$ cat config.mk
export PLATFORM = ihp-sg13g2
export DESIGN_NAME = req_arbiter_8
export DESIGN_NICKNAME = d
export VERILOG_FILES = /design/src/rtl/req_arbiter_pkg.sv /design/src/rtl/req_sync_edge.sv /design/src/rtl/req_arbiter_8.sv
export SDC_FILE = /design/constraint.sdc
export NUM_CORES = 1
export LEC_CHECK = 0
export BUFFER_PORTS_ARGS = -buffer_cell sg13g2_buf_2
export CORE_UTILIZATION = 55
export CTS_BUF_LIST = sg13g2_buf_8
export CTS_CLUSTER_DIAMETER = 120
export DETAILED_ROUTE_END_ITERATION = 8
export PLACE_DENSITY = 0.84
export SYNTH_ARGS = -nofsm -noshare
export SYNTH_HDL_FRONTEND = slang
export SYNTH_SLANG_ARGS = --single-unit
$ cat constraint.sdc
create_clock -name clk -period 1.1 [get_ports clk]
set_input_delay 0.165 -clock clk [delete_from_list [all_inputs] [get_ports clk]]
set_output_delay 0.165 -clock clk [all_outputs]
set_load 0.03 [all_outputs]
$ cat src/rtl/req_arbiter_pkg.sv
// Shared constants and FSM state type for the request arbiter.
package req_arbiter_pkg;
  localparam int WIDTH_DEF       = 8;
  localparam int SYNC_STAGES_DEF = 2;

  typedef enum logic {IDLE, HOLD} state_t;
endpackage

$ cat src/rtl/req_sync_edge.sv
// One request line: synchronizer chain, history flop, rising-edge detect.
module req_sync_edge #(
  parameter int SYNC_STAGES = 2
) (
  input  logic clk,
  input  logic rst_n,
  input  logic req,
  output logic rise
);
  logic [SYNC_STAGES-1:0] sync;
  logic                   hist;

  always_ff @(posedge clk or negedge rst_n) begin
    if (!rst_n) begin
      sync <= '0;
      hist <= 1'b0;
    end else begin
      sync <= {sync[SYNC_STAGES-2:0], req};
      hist <= sync[SYNC_STAGES-1];
    end
  end

  assign rise = sync[SYNC_STAGES-1] & ~hist;
endmodule

$ cat src/rtl/req_arbiter_8.sv
// Captures request edges as pending events and grants one at a time, one-hot.
// RR_ARB_EN selects round-robin arbitration; otherwise lowest index wins.
module req_arbiter_8
  import req_arbiter_pkg::*;
#(
  parameter int WIDTH       = WIDTH_DEF,
  parameter int SYNC_STAGES = SYNC_STAGES_DEF
) (
  input  logic             clk,
  input  logic             rst_n,
  input  logic [WIDTH-1:0] req_in,
  output logic [WIDTH-1:0] onehot_out,
  output logic             out_valid,
  input  logic             out_ready,
  output logic [WIDTH-1:0] pending,
  output logic             overrun
);
  logic [WIDTH-1:0] rise;
  logic [WIDTH-1:0] win;
  logic [WIDTH-1:0] clr;
  logic             load;
  state_t           state;

  for (genvar i = 0; i < WIDTH; i++) begin : g_line
    req_sync_edge #(.SYNC_STAGES(SYNC_STAGES)) u_line (
      .clk  (clk),
      .rst_n(rst_n),
      .req  (req_in[i]),
      .rise (rise[i])
    );
  end

`ifdef RR_ARB_EN
  localparam int IW = $clog2(WIDTH);
  logic [IW-1:0] ptr;
  logic [IW-1:0] win_idx;
  logic          found;

  // Search starts just past the last grant and wraps around.
  always_comb begin
    int j;
    win     = '0;
    win_idx = ptr;
    found   = 1'b0;
    for (int k = 1; k <= WIDTH; k++) begin
      j = (int'(ptr) + k) % WIDTH;
      if (!found && pending[j]) begin
        found   = 1'b1;
        win[j]  = 1'b1;
        win_idx = IW'(j);
      end
    end
  end

  always_ff @(posedge clk or negedge rst_n) begin
    if (!rst_n)    ptr <= IW'(WIDTH - 1);
    else if (load) ptr <= win_idx;
  end
`else
  // Isolate the lowest set bit.
  assign win = pending & (~pending + WIDTH'(1));
`endif

  // The held grant is already out of pending, so the winner is never it.
  assign load = (|pending) && ((state == IDLE) || out_ready);
  assign clr  = load ? win : '0;

  always_ff @(posedge clk or negedge rst_n) begin
    if (!rst_n) begin
      pending <= '0;
      overrun <= 1'b0;
    end else begin
      pending <= (pending & ~clr) | rise;
      overrun <= |(rise & pending & ~clr);
    end
  end

  always_ff @(posedge clk or negedge rst_n) begin
    if (!rst_n) begin
      state      <= IDLE;
      onehot_out <= '0;
      out_valid  <= 1'b0;
    end else begin
      case (state)
        IDLE: if (load) begin
          onehot_out <= win;
          out_valid  <= 1'b1;
          state      <= HOLD;
        end
        HOLD: if (out_ready) begin
          if (load) begin
            onehot_out <= win;
          end else begin
            onehot_out <= '0;
            out_valid  <= 1'b0;
            state      <= IDLE;
          end
        end
        default: state <= IDLE;
      endcase
    end
  end
endmodule
==> summary.md, run 1 <==
| Metric | Value |
|---|---|
| Peak per-stage delay on the critical path | 210 ps |
| Htree depth | 3 |
| Via count | 1060 |
| Clock buffer depth | 2 |
| Root Driver | buf_8 |
| IO Port Bufs | 28 |
| DRT iter0 DRCs | 109 |
| Sequential Power Share | 64.8% |
| Detail-routed net length per standard cell | 24.7 um |
| Core Area | 0.00483 mm^2 |
| Top post-synthesis cells by count | 43 x dfrbpq_1, 9 x nand2_1, 9 x o21ai_1 |
| P_sw | 523 uW |
| Critical Path End Type | flip-flop |
| Syn Area/Cell | 24.0 um^2 |
| Largest area contributor in the netlist | dfrbpq_1 |
| CP delay by family, top | simple AND/OR/NAND/NOR gates |
| Peak supply drop | 0.00751 V |
| First-pass GRT wire length | 6860 um |
| Setup violations, final | 0 |
| Post-route DRC | 0 |
| CTS tree | built |
| CP startpoint kind | flip-flop |
| Clock share of power | 29.6% |
| WP data required | 1140 ps |
| Post-synth cell types | 25 |
| Max_cap viols | 0 |
| Die area | 0.0114 mm^2 |
| Synth warn | 1 |
| Seq cells post-synth | 43 |
| CTS sink count | 43 |
| I/O pin count | 29 |
| Post-synth top area share | 74.5% |
| Number of diodes | 0 |
| Worst hold path type | input pin to flip-flop |
| Metal3 wire length | 1760 um |
| Fmax achieved | 932 MHz |
| Maximum fanout along the worst path | 6 |
| Starting Density | 58.5% |
| Post-synthesis sequential area ratio | 74.5% |
| Tap cells | 0 |
| Chip Width | 107 um |
| P per Cell Area | 972 mW/mm^2 |
| Top-count cell post-synth | dfrbpq_1 |
| P_int | 2.83 mW |
| Clock latency on the worst-skew pair | 170 ps |
| Final Skew | 1.67 ps |
| Fillcell total | 208 |
| Initial antenna violation count | 0 |
| Pleak | 111 nW |
| Pins Over Slew Limit | 0 |
| Fin nets | 184 |
| Slowest CP cell | dfrbpq_1 |
| Placer's final routability congestion estimate | 0.473 |
| Clk pin slew, worst setup/hold paths | 30 ps |
| Metal2 WL | 2440 um |
| Core Util, Final | 71.3% |
| Largest net degree at the start of global routing | 9 |
| Ys flop type | dfrbpq_1 |
| Switching Share | 15.6% |
| Top post-synthesis cells by area | dfrbpq_1 74%, a21o_1 3.6%, o21ai_1 2.9%, nand2_1 2.3%, nand2b_1 1.6% |
| Status | complete, no violations |
| Drt first pass iters | 4 |
| # rows | 18 |
| Final min period | 1070 ps |
| Buf/Inv on CP | 0 |
| Worst path cell trace | nor3_2 > nand2_2 > o21ai_1 > nor2_1 > or4_1 |
| Die H | 107 um |
| Crit path kind | flip-flop to flip-flop |
| Post-Syn Instances | 118 |
| Final worst-path cycle share | 97.5% |
| DRT antenna net count | 0 |
| Max-fanout violation count | 0 |
| Gr usage total | 5.78% |
| Final Hold Fails | 0 |
| Area Growth Syn to Fin | 21.8% |
| Num CTS Buffers | 9 |
| Vias per cell | 6.02 |
| Synthesized netlist net count | 129 |
| Proportion of layout cells with a drive suffix above 1 | 27.8% |
| Critical Path AT | 1120 ps |
| HPWL after detailed placement | 3180 um |
| Worst Tran Pin Value | 236 ps |
| Post-Syn Area | 0.00283 mm^2 |
| Logic gate share of total power | 5.6% |
| Metal4 WL | 139 um |
| Overall Power | 3.35 mW |
| Reg2reg setup slack | 30 ps |
| Global route overflow | 0 |
| Final WL | 4340 um |
| Vias in the first global route | 1062 |
| Slew HR | 90.6% |
==> repair_timing <==
item	in CTS	in global routing
hold buffers	0	0
setup buffers	0	6
gates resized for setup	1	6
pin swaps	0	6
setup endpoints to repair	1	5
==> routing by layer <==
metal | global-route usage (%) | vias up | part of all wire, %
Metal5 | 0 | - | 0
Metal4 | 0 | 0 | 3.2
Metal3 | 8.34 | 36 | 41
Metal2 | 15.7 | 476 | 56
Metal1 | - | 548 | -
==> kinds of logic (layout without fill, tap and decap cells) <==
family | count (synthesis) | after routing | synth area share (%)
compound gates | 23 | 23 | 8.53
flops | 43 | 43 | 74.5
mux | 1 | 1 | 0.641
buf+inv | 9 | 67 | 2.37
simple gates | 42 | 42 | 14.0
==> placed cells by master, fill, tap and decap left out <==
master,netlist,routed
a21o_1,8,7
a21o_2,0,1
a21oi_1,4,4
a22oi_1,2,2
and2_1,2,2
and4_1,1,1
buf_1,0,16
buf_2,0,29
buf_8,1,9
dfrbpq_1,43,38
dfrbpq_2,0,5
inv_1,8,13
mux2_1,1,1
nand2_1,9,9
nand2_2,1,1
nand2b_1,5,5
nand2b_2,1,1
nand3_1,3,3
nand3b_1,1,1
nand4_1,1,1
nor2_1,6,6
nor2b_1,3,3
nor2b_2,1,1
nor3_1,3,3
nor3_2,1,1
nor4_2,0,1
o21ai_1,9,9
or2_1,1,1
or4_1,2,2
==> worst paths after layout <==
kind                                             to  cells after the start                     start
setup / recovery                            overrun                      5                pending[2]
hold / removal             g_line[2].u_line.sync[0]                      1                 req_in[2]
setup reg to reg                            overrun                      5                pending[2]
hold reg to reg            g_line[2].u_line.sync[1]                      0  g_line[2].u_line.sync[0]
max in group asynchronous     g_line[1].u_line.hist                      3                     rst_n
min in group asynchronous                pending[7]                      1                     rst_n
==> cell type report <==
type,instances,area (um^2),area share (%)
clock buffer,9,212,6.16
clock inverter,5,27.2,0.790
inverter,8,43.5,1.26
multi-input combinational,66,668,19.4
sequential,43,2120,61.4
timing repair buffer,45,379,11.0
==> stage by stage <==
| stage | std cells | hold WS, ps | setup WS (ps) | area (um^2) | TNS [ps] |
|---|---|---|---|---|---|
| 2_1_floorplan | 118 | 184 | 38.9 | 2830 | 0 |
| 3_3_place_gp | 155 | 184 | 24.0 | 3130 | 0 |
| 3_5_place_dp | 156 | 184 | -4.07 | 3140 | -4.07 |
| 4_1_cts | 170 | 75.8 | 39.4 | 3380 | 0 |
| 5_1_grt | 176 | 67.9 | -0.654 | 3450 | -0.654 |
| 6_report | 176 | 83.6 | 27.1 | 3450 | 0 |
==> power groups by stage <==
stage          Combinational (mW)  Sequential [mW]  Clock, mW
6_report                    0.187             2.17      0.991
2_1_floorplan              0.0609             2.22          0
3_5_place_dp                0.185             2.18          0
4_1_cts                     0.186             2.17       1.01
5_1_grt                     0.205             2.18       1.07
3_3_place_gp                0.179             2.18          0
==> sequential cells by signal, indices dropped and copies added (netlist names) <==
signal	count
state	1
onehot_out	8
pending	8
g_line.u_line.hist	8
overrun	1
out_valid	1
g_line.u_line.sync	16
No activity file was read; power rests on OpenSTA's default activity.
==> run 2: changes to the inputs <==
Settings changed: ABC_AREA set to 1.
==> run 2 against run 1 <==
Compared with the run above: the flow now finishes with violations (setup timing); sequential share of layout area is 0.79 points lower; highest routed layer is now Metal5; final cell count increased by 7.4%; routed wire length fell by 2.8%; worst setup slack got worse by 76 ps.
==> summary.md, run 2 <==
| Metric | Value |
|---|---|
| HPWL after detailed placement | 3180 um |
| Max reg flops | 16 |
| Post-synth cell types | 16 |
| Final worst-path cycle share | 104% |
| Top-count cell post-synth | dfrbpq_1 |
| Status | complete, but fails checks |
| Die H | 107 um |
| Fillcell total | 193 |
| Metal2 WL | 2270 um |
| Switching Share | 15.7% |
| Post-synth top area share | 74.9% |
| Area Growth Syn to Fin | 24.0% |
| FF-to-FF Start | pending[0] |
| Final min period | 1150 ps |
| Cells on worst reg2reg path | 9 |
| Reg2reg setup slack | -50 ps |
| DRT antenna net count | 0 |
| Gr usage total | 5.75% |
| Post-synthesis sequential area ratio | 74.9% |
| P per Cell Area | 969 mW/mm^2 |
| Largest area contributor in the netlist | dfrbpq_1 |
| Worst hold path type | input pin to flip-flop |
| CP delay by family, top | simple AND/OR/NAND/NOR gates |
| Critical Path End Type | flip-flop |
| Worst Tran Pin Value | 213 ps |
| Vias per cell | 5.55 |
| Clock share of power | 29.6% |
| Post-route DRC | 0 |
| First-pass GRT wire length | 6840 um |
| Worst hold slack | 82.4 ps |
| Vias in the first global route | 1102 |
| I/O pin count | 29 |
| P_int | 2.85 mW |
| Metal3 wire length | 1740 um |
| Die area | 0.0113 mm^2 |
| Clock buffer depth | 2 |
| Slowest CP cell | dfrbpq_2 |
| Top post-synthesis cells by area | dfrbpq_1 75%, nand3_1 4.5%, inv_1 3.7%, a21o_1 3.2%, nand2_1 2.8% |
| Pre-CTS WS | -61.3 ps |
| Pleak | 113 nW |
| Hold Path End | g_line[5].u_line.sync[0] |
| Synthesized netlist net count | 139 |
| RSZ-0062 raised after global routing | true |
| Core Area | 0.00483 mm^2 |
| Final Skew | 2.61 ps |
| CTS tree | built |
| Via count | 1049 |
| Setup violations, final | 2 |
| Starting Density | 58.2% |
| Clk pin slew, worst setup/hold paths | 30 ps |
| Final Hold Fails | 0 |
| R2R Path End | overrun |
| Synth warn | 1 |
| Hold Path Depth | 1 |
| Xor/xnor share of the synthesized area | 0% |
| Number of diodes | 0 |
| Global route overflow | 0 |
| Initial antenna violation count | 0 |
| Crit path kind | flip-flop to flip-flop |
| Post-Syn Instances | 128 |
| Hold Startpoint | req_in[5] |
| Overall Power | 3.38 mW |
| Synthesized-area fraction occupied by and/or/nand/nor cells | 14.7% |
| Drt first pass iters | 4 |
| Detail-routed net length per standard cell | 22.3 um |
| Chip Width | 107 um |
| Area occupied by multi-input gates | 610 um^2 |
| # rows | 18 |
| Peak supply drop | 0.0111 V |
| Buf/Inv on CP | 1 |
| Ys flop type | dfrbpq_1 |
| Compound-cell area share of the yosys netlist | 6.45% |
| Fin nets | 195 |
| Tap cells | 0 |
| Maximum fanout along the worst path | 3 |
| Register area | 0.00211 mm^2 |
| Slew HR | 91.5% |
| P_sw | 532 uW |
| Most frequent cells in the layout | 39 x dfrbpq_1, 31 x buf_2, 23 x inv_1, 14 x nand3_1, 12 x buf_1 |
| Num CTS Buffers | 9 |
| Critical Path AT | 1190 ps |
| Post-Syn Area | 0.00281 mm^2 |
| Fmax achieved | 871 MHz |
| Seq cells post-synth | 43 |
| WP data required | 1140 ps |
| Metal4 WL | 208 um |
| Proportion of layout cells with a drive suffix above 1 | 30.2% |
| Mux share of post-synthesis cell area | 0% |
| Top post-synthesis cells by count | 43 x dfrbpq_1, 19 x inv_1, 14 x nand3_1 |
| DRT iter0 DRCs | 73 |
| Pins Over Slew Limit | 0 |
| Max-fanout violation count | 0 |
| CTS sink count | 43 |
| Main combinational cell family by area after synthesis | simple AND/OR/NAND/NOR gates |
| Root Driver | buf_8 |
| CP startpoint kind | flip-flop |
| Syn Area/Cell | 22.0 um^2 |
| Max_cap viols | 0 |
| Peak per-stage delay on the critical path | 180 ps |
| Sequential Power Share | 64.4% |
| Setup ws final | -48.7 ps |
| Largest net degree at the start of global routing | 9 |
| Final WL | 4220 um |
| Clock latency on the worst-skew pair | 170 ps |
| Placer's final routability congestion estimate | 0.505 |
| Top reg by flops | g_line.u_line.sync |
| Failing checks | setup timing |
| Htree depth | 3 |
| IO Port Bufs | 28 |
| Logic gate share of total power | 6.0% |
| Commonest non-fill, non-tap cell in the layout | dfrbpq_1 |
| Worst path cell trace | nor2_2 > nand3_1 > buf_2 > nor3_2 > nand3_1 > nand2_1 > o21ai_1 > nor2_1 > nand2_1 |
==> run 2: cell types whose count changed in the layout (fill, tap and decap cells not counted), sizes merged, moves of 2 or more <==
cell	delta
nand2b	-4
nand2	+3
a21oi	-3
inv	+14
or4	-2
nand3	+11
and2	-2
nor2b	+5
==> run 2: routing by layer <==
metal / vias up / GRT usage, % / part of all wire, %
Metal1: 565 / - / -
Metal2: 444 / 15.3 / 54
Metal3: 38 / 8.14 / 41
Metal4: 2 / 0.478 / 4.9
Metal5: - / 0 / 0.071
==> run 2: logic make-up (layout without fill, tap and decap cells) <==
logic type      count (synthesis)  in the layout
compound gates                 17             17
buf+inv                        20             81
flops                          43             43
simple gates                   48             48
==> run 2: final cells by class <==
type                            count  share of cell area [%]
Sequential cell                    43                    60.6
Multi-Input combinational cell     65                    17.5
Timing Repair Buffer               45                    11.4
Clock buffer                        9                    6.09
Inverter                           20                    3.33
Clock inverter                      7                    1.09
==> run 2: what timing repair did <==
item                                    in CTS  in global routing
pin swaps                                    1                  3
endpoints found under the setup margin       3                 11
gates resized for setup                      4                  3
hold buffers                                 0                  0
setup buffers                                1                  3
==> run 2: power groups by stage <==
| stage | combinational (mW) | clock, mW | sequential (mW) |
|---|---|---|---|
| 5_1_grt | 0.225 | 1.09 | 2.18 |
| 3_3_place_gp | 0.196 | 0 | 2.18 |
| 6_report | 0.204 | 1.00 | 2.17 |
| 4_1_cts | 0.202 | 1.03 | 2.17 |
| 2_1_floorplan | 0.0637 | 0 | 2.23 |
| 3_5_place_dp | 0.201 | 0 | 2.19 |
==> run 2: worst max-delay path by stage <==
stage | startpoint | to | slack (ps) | cells after the start
after floorplan | pending[1] | onehot_out[0] | -10 | 9
after global routing | pending[0] | overrun | -150 | 9
final | pending[0] | overrun | -50 | 9
after detailed placement | pending[1] | overrun | -60 | 9
after global placement | pending[1] | overrun | 70 | 9
after CTS | pending[1] | overrun | 2 | 9
==> run 2: metrics by stage <==
step / cell area [um^2] / setup TNS (ps) / std cells / utilization [%]
after floorplan: 2820 / -24.3 / 128 / -
after global placement: 3190 / 0 / 169 / 65.9
after detailed placement: 3190 / -65.1 / 169 / 65.9
after CTS: 3460 / 0 / 186 / 71.5
after global routing: 3490 / -844 / 189 / 72.1
final: 3490 / -51.0 / 189 / 72.1
==> run 3: changes to the inputs <==
Settings changed: CORE_MARGIN set to 20.
==> run 3 against run 2 <==
Compared with the run above: the flow still finishes with violations (setup timing); die area grew 9.6%; hold slack gained 0.92 ps; clock skew grew 1.7 ps; critical path type unchanged; largest cell class unchanged; largest power group unchanged.
==> summary.md, run 3 (synthesized netlist as in run 2, its figures left out) <==
| Metric | Value |
|---|---|
| Global route overflow | 0 |
| Pleak | 109 nW |
| Failing checks | setup timing |
| Tap cells | 0 |
| Max_cap viols | 0 |
| Critical Path AT | 1210 ps |
| Critical Path End Type | flip-flop |
| Maximum fanout along the worst path | 6 |
| Final min period | 1160 ps |
| DRT iter0 DRCs | 89 |
| Via count | 1091 |
| RSZ-0062 raised after global routing | true |
| Sequential Power Share | 64.0% |
| Final Skew | 4.34 ps |
| Pins Over Slew Limit | 0 |
| Setup ws final | -55.3 ps |
| Vias per cell | 5.62 |
| CP startpoint kind | flip-flop |
| Clk pin slew, worst setup/hold paths | 30 ps |
| Fmax achieved | 866 MHz |
| Proportion of layout cells with a drive suffix above 1 | 29.9% |
| DRT antenna net count | 0 |
| Clock latency on the worst-skew pair | 170 ps |
| Htree depth | 3 |
| Top reg by flops | g_line.u_line.sync |
| Root Driver | buf_8 |
| Post-route DRC | 0 |
| P_sw | 544 uW |
| Metal2 WL | 2260 um |
| Worst Tran Pin Value | 206 ps |
| Setup violations, final | 8 |
| Most frequent cells in the layout | 39 x dfrbpq_1, 32 x buf_2, 24 x inv_1, 17 x buf_1, 14 x nand3_1 |
| Metal3 wire length | 1890 um |
| Largest net degree at the start of global routing | 9 |
| Chip Width | 112 um |
| Worst hold path type | input pin to flip-flop |
| Clock share of power | 29.8% |
| Max reg flops | 16 |
| CTS tree | built |
| CTS sink count | 43 |
| # rows | 18 |
| Slew HR | 91.8% |
| Final worst-path cycle share | 105% |
| Hold buffers post-CTS | 0 |
| Die H | 112 um |
| Initial antenna violation count | 0 |
| Die area | 0.0124 mm^2 |
| Fillcell total | 201 |
| Final Instance Area | 0.00352 mm^2 |
| Logic gate share of total power | 6.3% |
| Peak supply drop | 0.0145 V |
| Placed Area | 0.00318 mm^2 |
| I/O pin count | 29 |
| Placer's final routability congestion estimate | 0.499 |
| Gr usage total | 5.25% |
| Drt first pass iters | 4 |
| P per Cell Area | 963 mW/mm^2 |
| WP data required | 1150 ps |
| Status | complete, but fails checks |
| Fin nets | 200 |
| Switching Share | 16.0% |
| P_int | 2.85 mW |
| Starting Density | 58.2% |
| Num CTS Buffers | 9 |
| HPWL after detailed placement | 3220 um |
| Detail-routed net length per standard cell | 22.1 um |
| Uppermost routed layer | Metal4 |
| Crit path kind | flip-flop to flip-flop |
| Overall Power | 3.39 mW |
| Area Growth Syn to Fin | 25.3% |
| Metal4 WL | 138 um |
| Number of diodes | 0 |
| Clock buffer depth | 2 |
| Final Hold Fails | 0 |
| Max-fanout violation count | 0 |
| Vias in the first global route | 1101 |
| Final WL | 4290 um |
| IO Port Bufs | 28 |
| Core Area | 0.00483 mm^2 |
| Commonest non-fill, non-tap cell in the layout | dfrbpq_1 |
| First-pass GRT wire length | 7040 um |
run 3: changes by cell type in the layout (fill, tap and decap cells not counted), sizes merged:
| cell | previous run | this run |
|---|---|---|
| buf | 54 | 59 |
run 3: what timing repair did:
action	in CTS	in global routing
gates resized for setup	1	8
setup endpoints to repair	3	12
setup buffers	3	5
gates cloned	0	0
pin swaps	0	6
run 3: routing by layer:
layer	up-vias	global-route usage (%)
Metal1	577	-
Metal2	488	13.4
Metal3	26	8.12
Metal4	0	0.156
Metal5	-	0
run 3: power by group through the flow:
stage / Combinational, mW / Clock (mW) / Sequential, mW
finish: 0.213 / 1.01 / 2.17
global route: 0.233 / 1.08 / 2.18
CTS: 0.204 / 1.03 / 2.17
detailed placement: 0.200 / 0 / 2.19
global placement: 0.195 / 0 / 2.18
floorplan: 0.0637 / 0 / 2.23
run 3: layout make-up:
cell class	count	area [um^2]	share of cell area, %
clock buffer	9	212	6.02
clock inverter	7	38.1	1.08
inverter	20	114	3.24
multi-input combinational	65	617	17.5
sequential	43	2110	60.0
timing repair buffer	50	428	12.2
run 3: through the flow:
step / setup TNS (ps) / hold WS, ps / worst slack (ps) / util [%] / std cells
after detailed placement: -33.3 / 186 / -22.2 / 65.7 / 170
after global placement: 0 / 184 / 62.4 / 65.7 / 170
after global routing: -1060 / 69.6 / -138 / 72.9 / 194
after CTS: 0 / 75.6 / 12.0 / 71.7 / 189
after floorplan: -24.3 / 184 / -10.1 / - / 128
final: -236 / 83.3 / -55.3 / 72.9 / 194
run 3: critical path: stages, from the launching register on:
cell and delay [ps]:
dfrbpq_2 180, nor2_2 80, nand3_1 100, buf_1 100
nor2b_2 60, nand3_1 90, buf_2 120, nand2_1 60
nand3_1 80, o21ai_1 70, nor2_2 60, nand2_1 40
run 3: worst paths after layout:
check                                          from                       end  slack [ps]  depth (start not counted)
max                                      pending[0]                   overrun         -60                         11
min                                       req_in[5]  g_line[5].u_line.sync[0]          80                          1
max reg2reg                              pending[0]                   overrun         -60                         11
min reg2reg                g_line[4].u_line.sync[0]  g_line[4].u_line.sync[1]         190                          0
max in group asynchronous                     rst_n                 out_valid         620                          2
min in group asynchronous                     rst_n     g_line[3].u_line.hist         310                          2
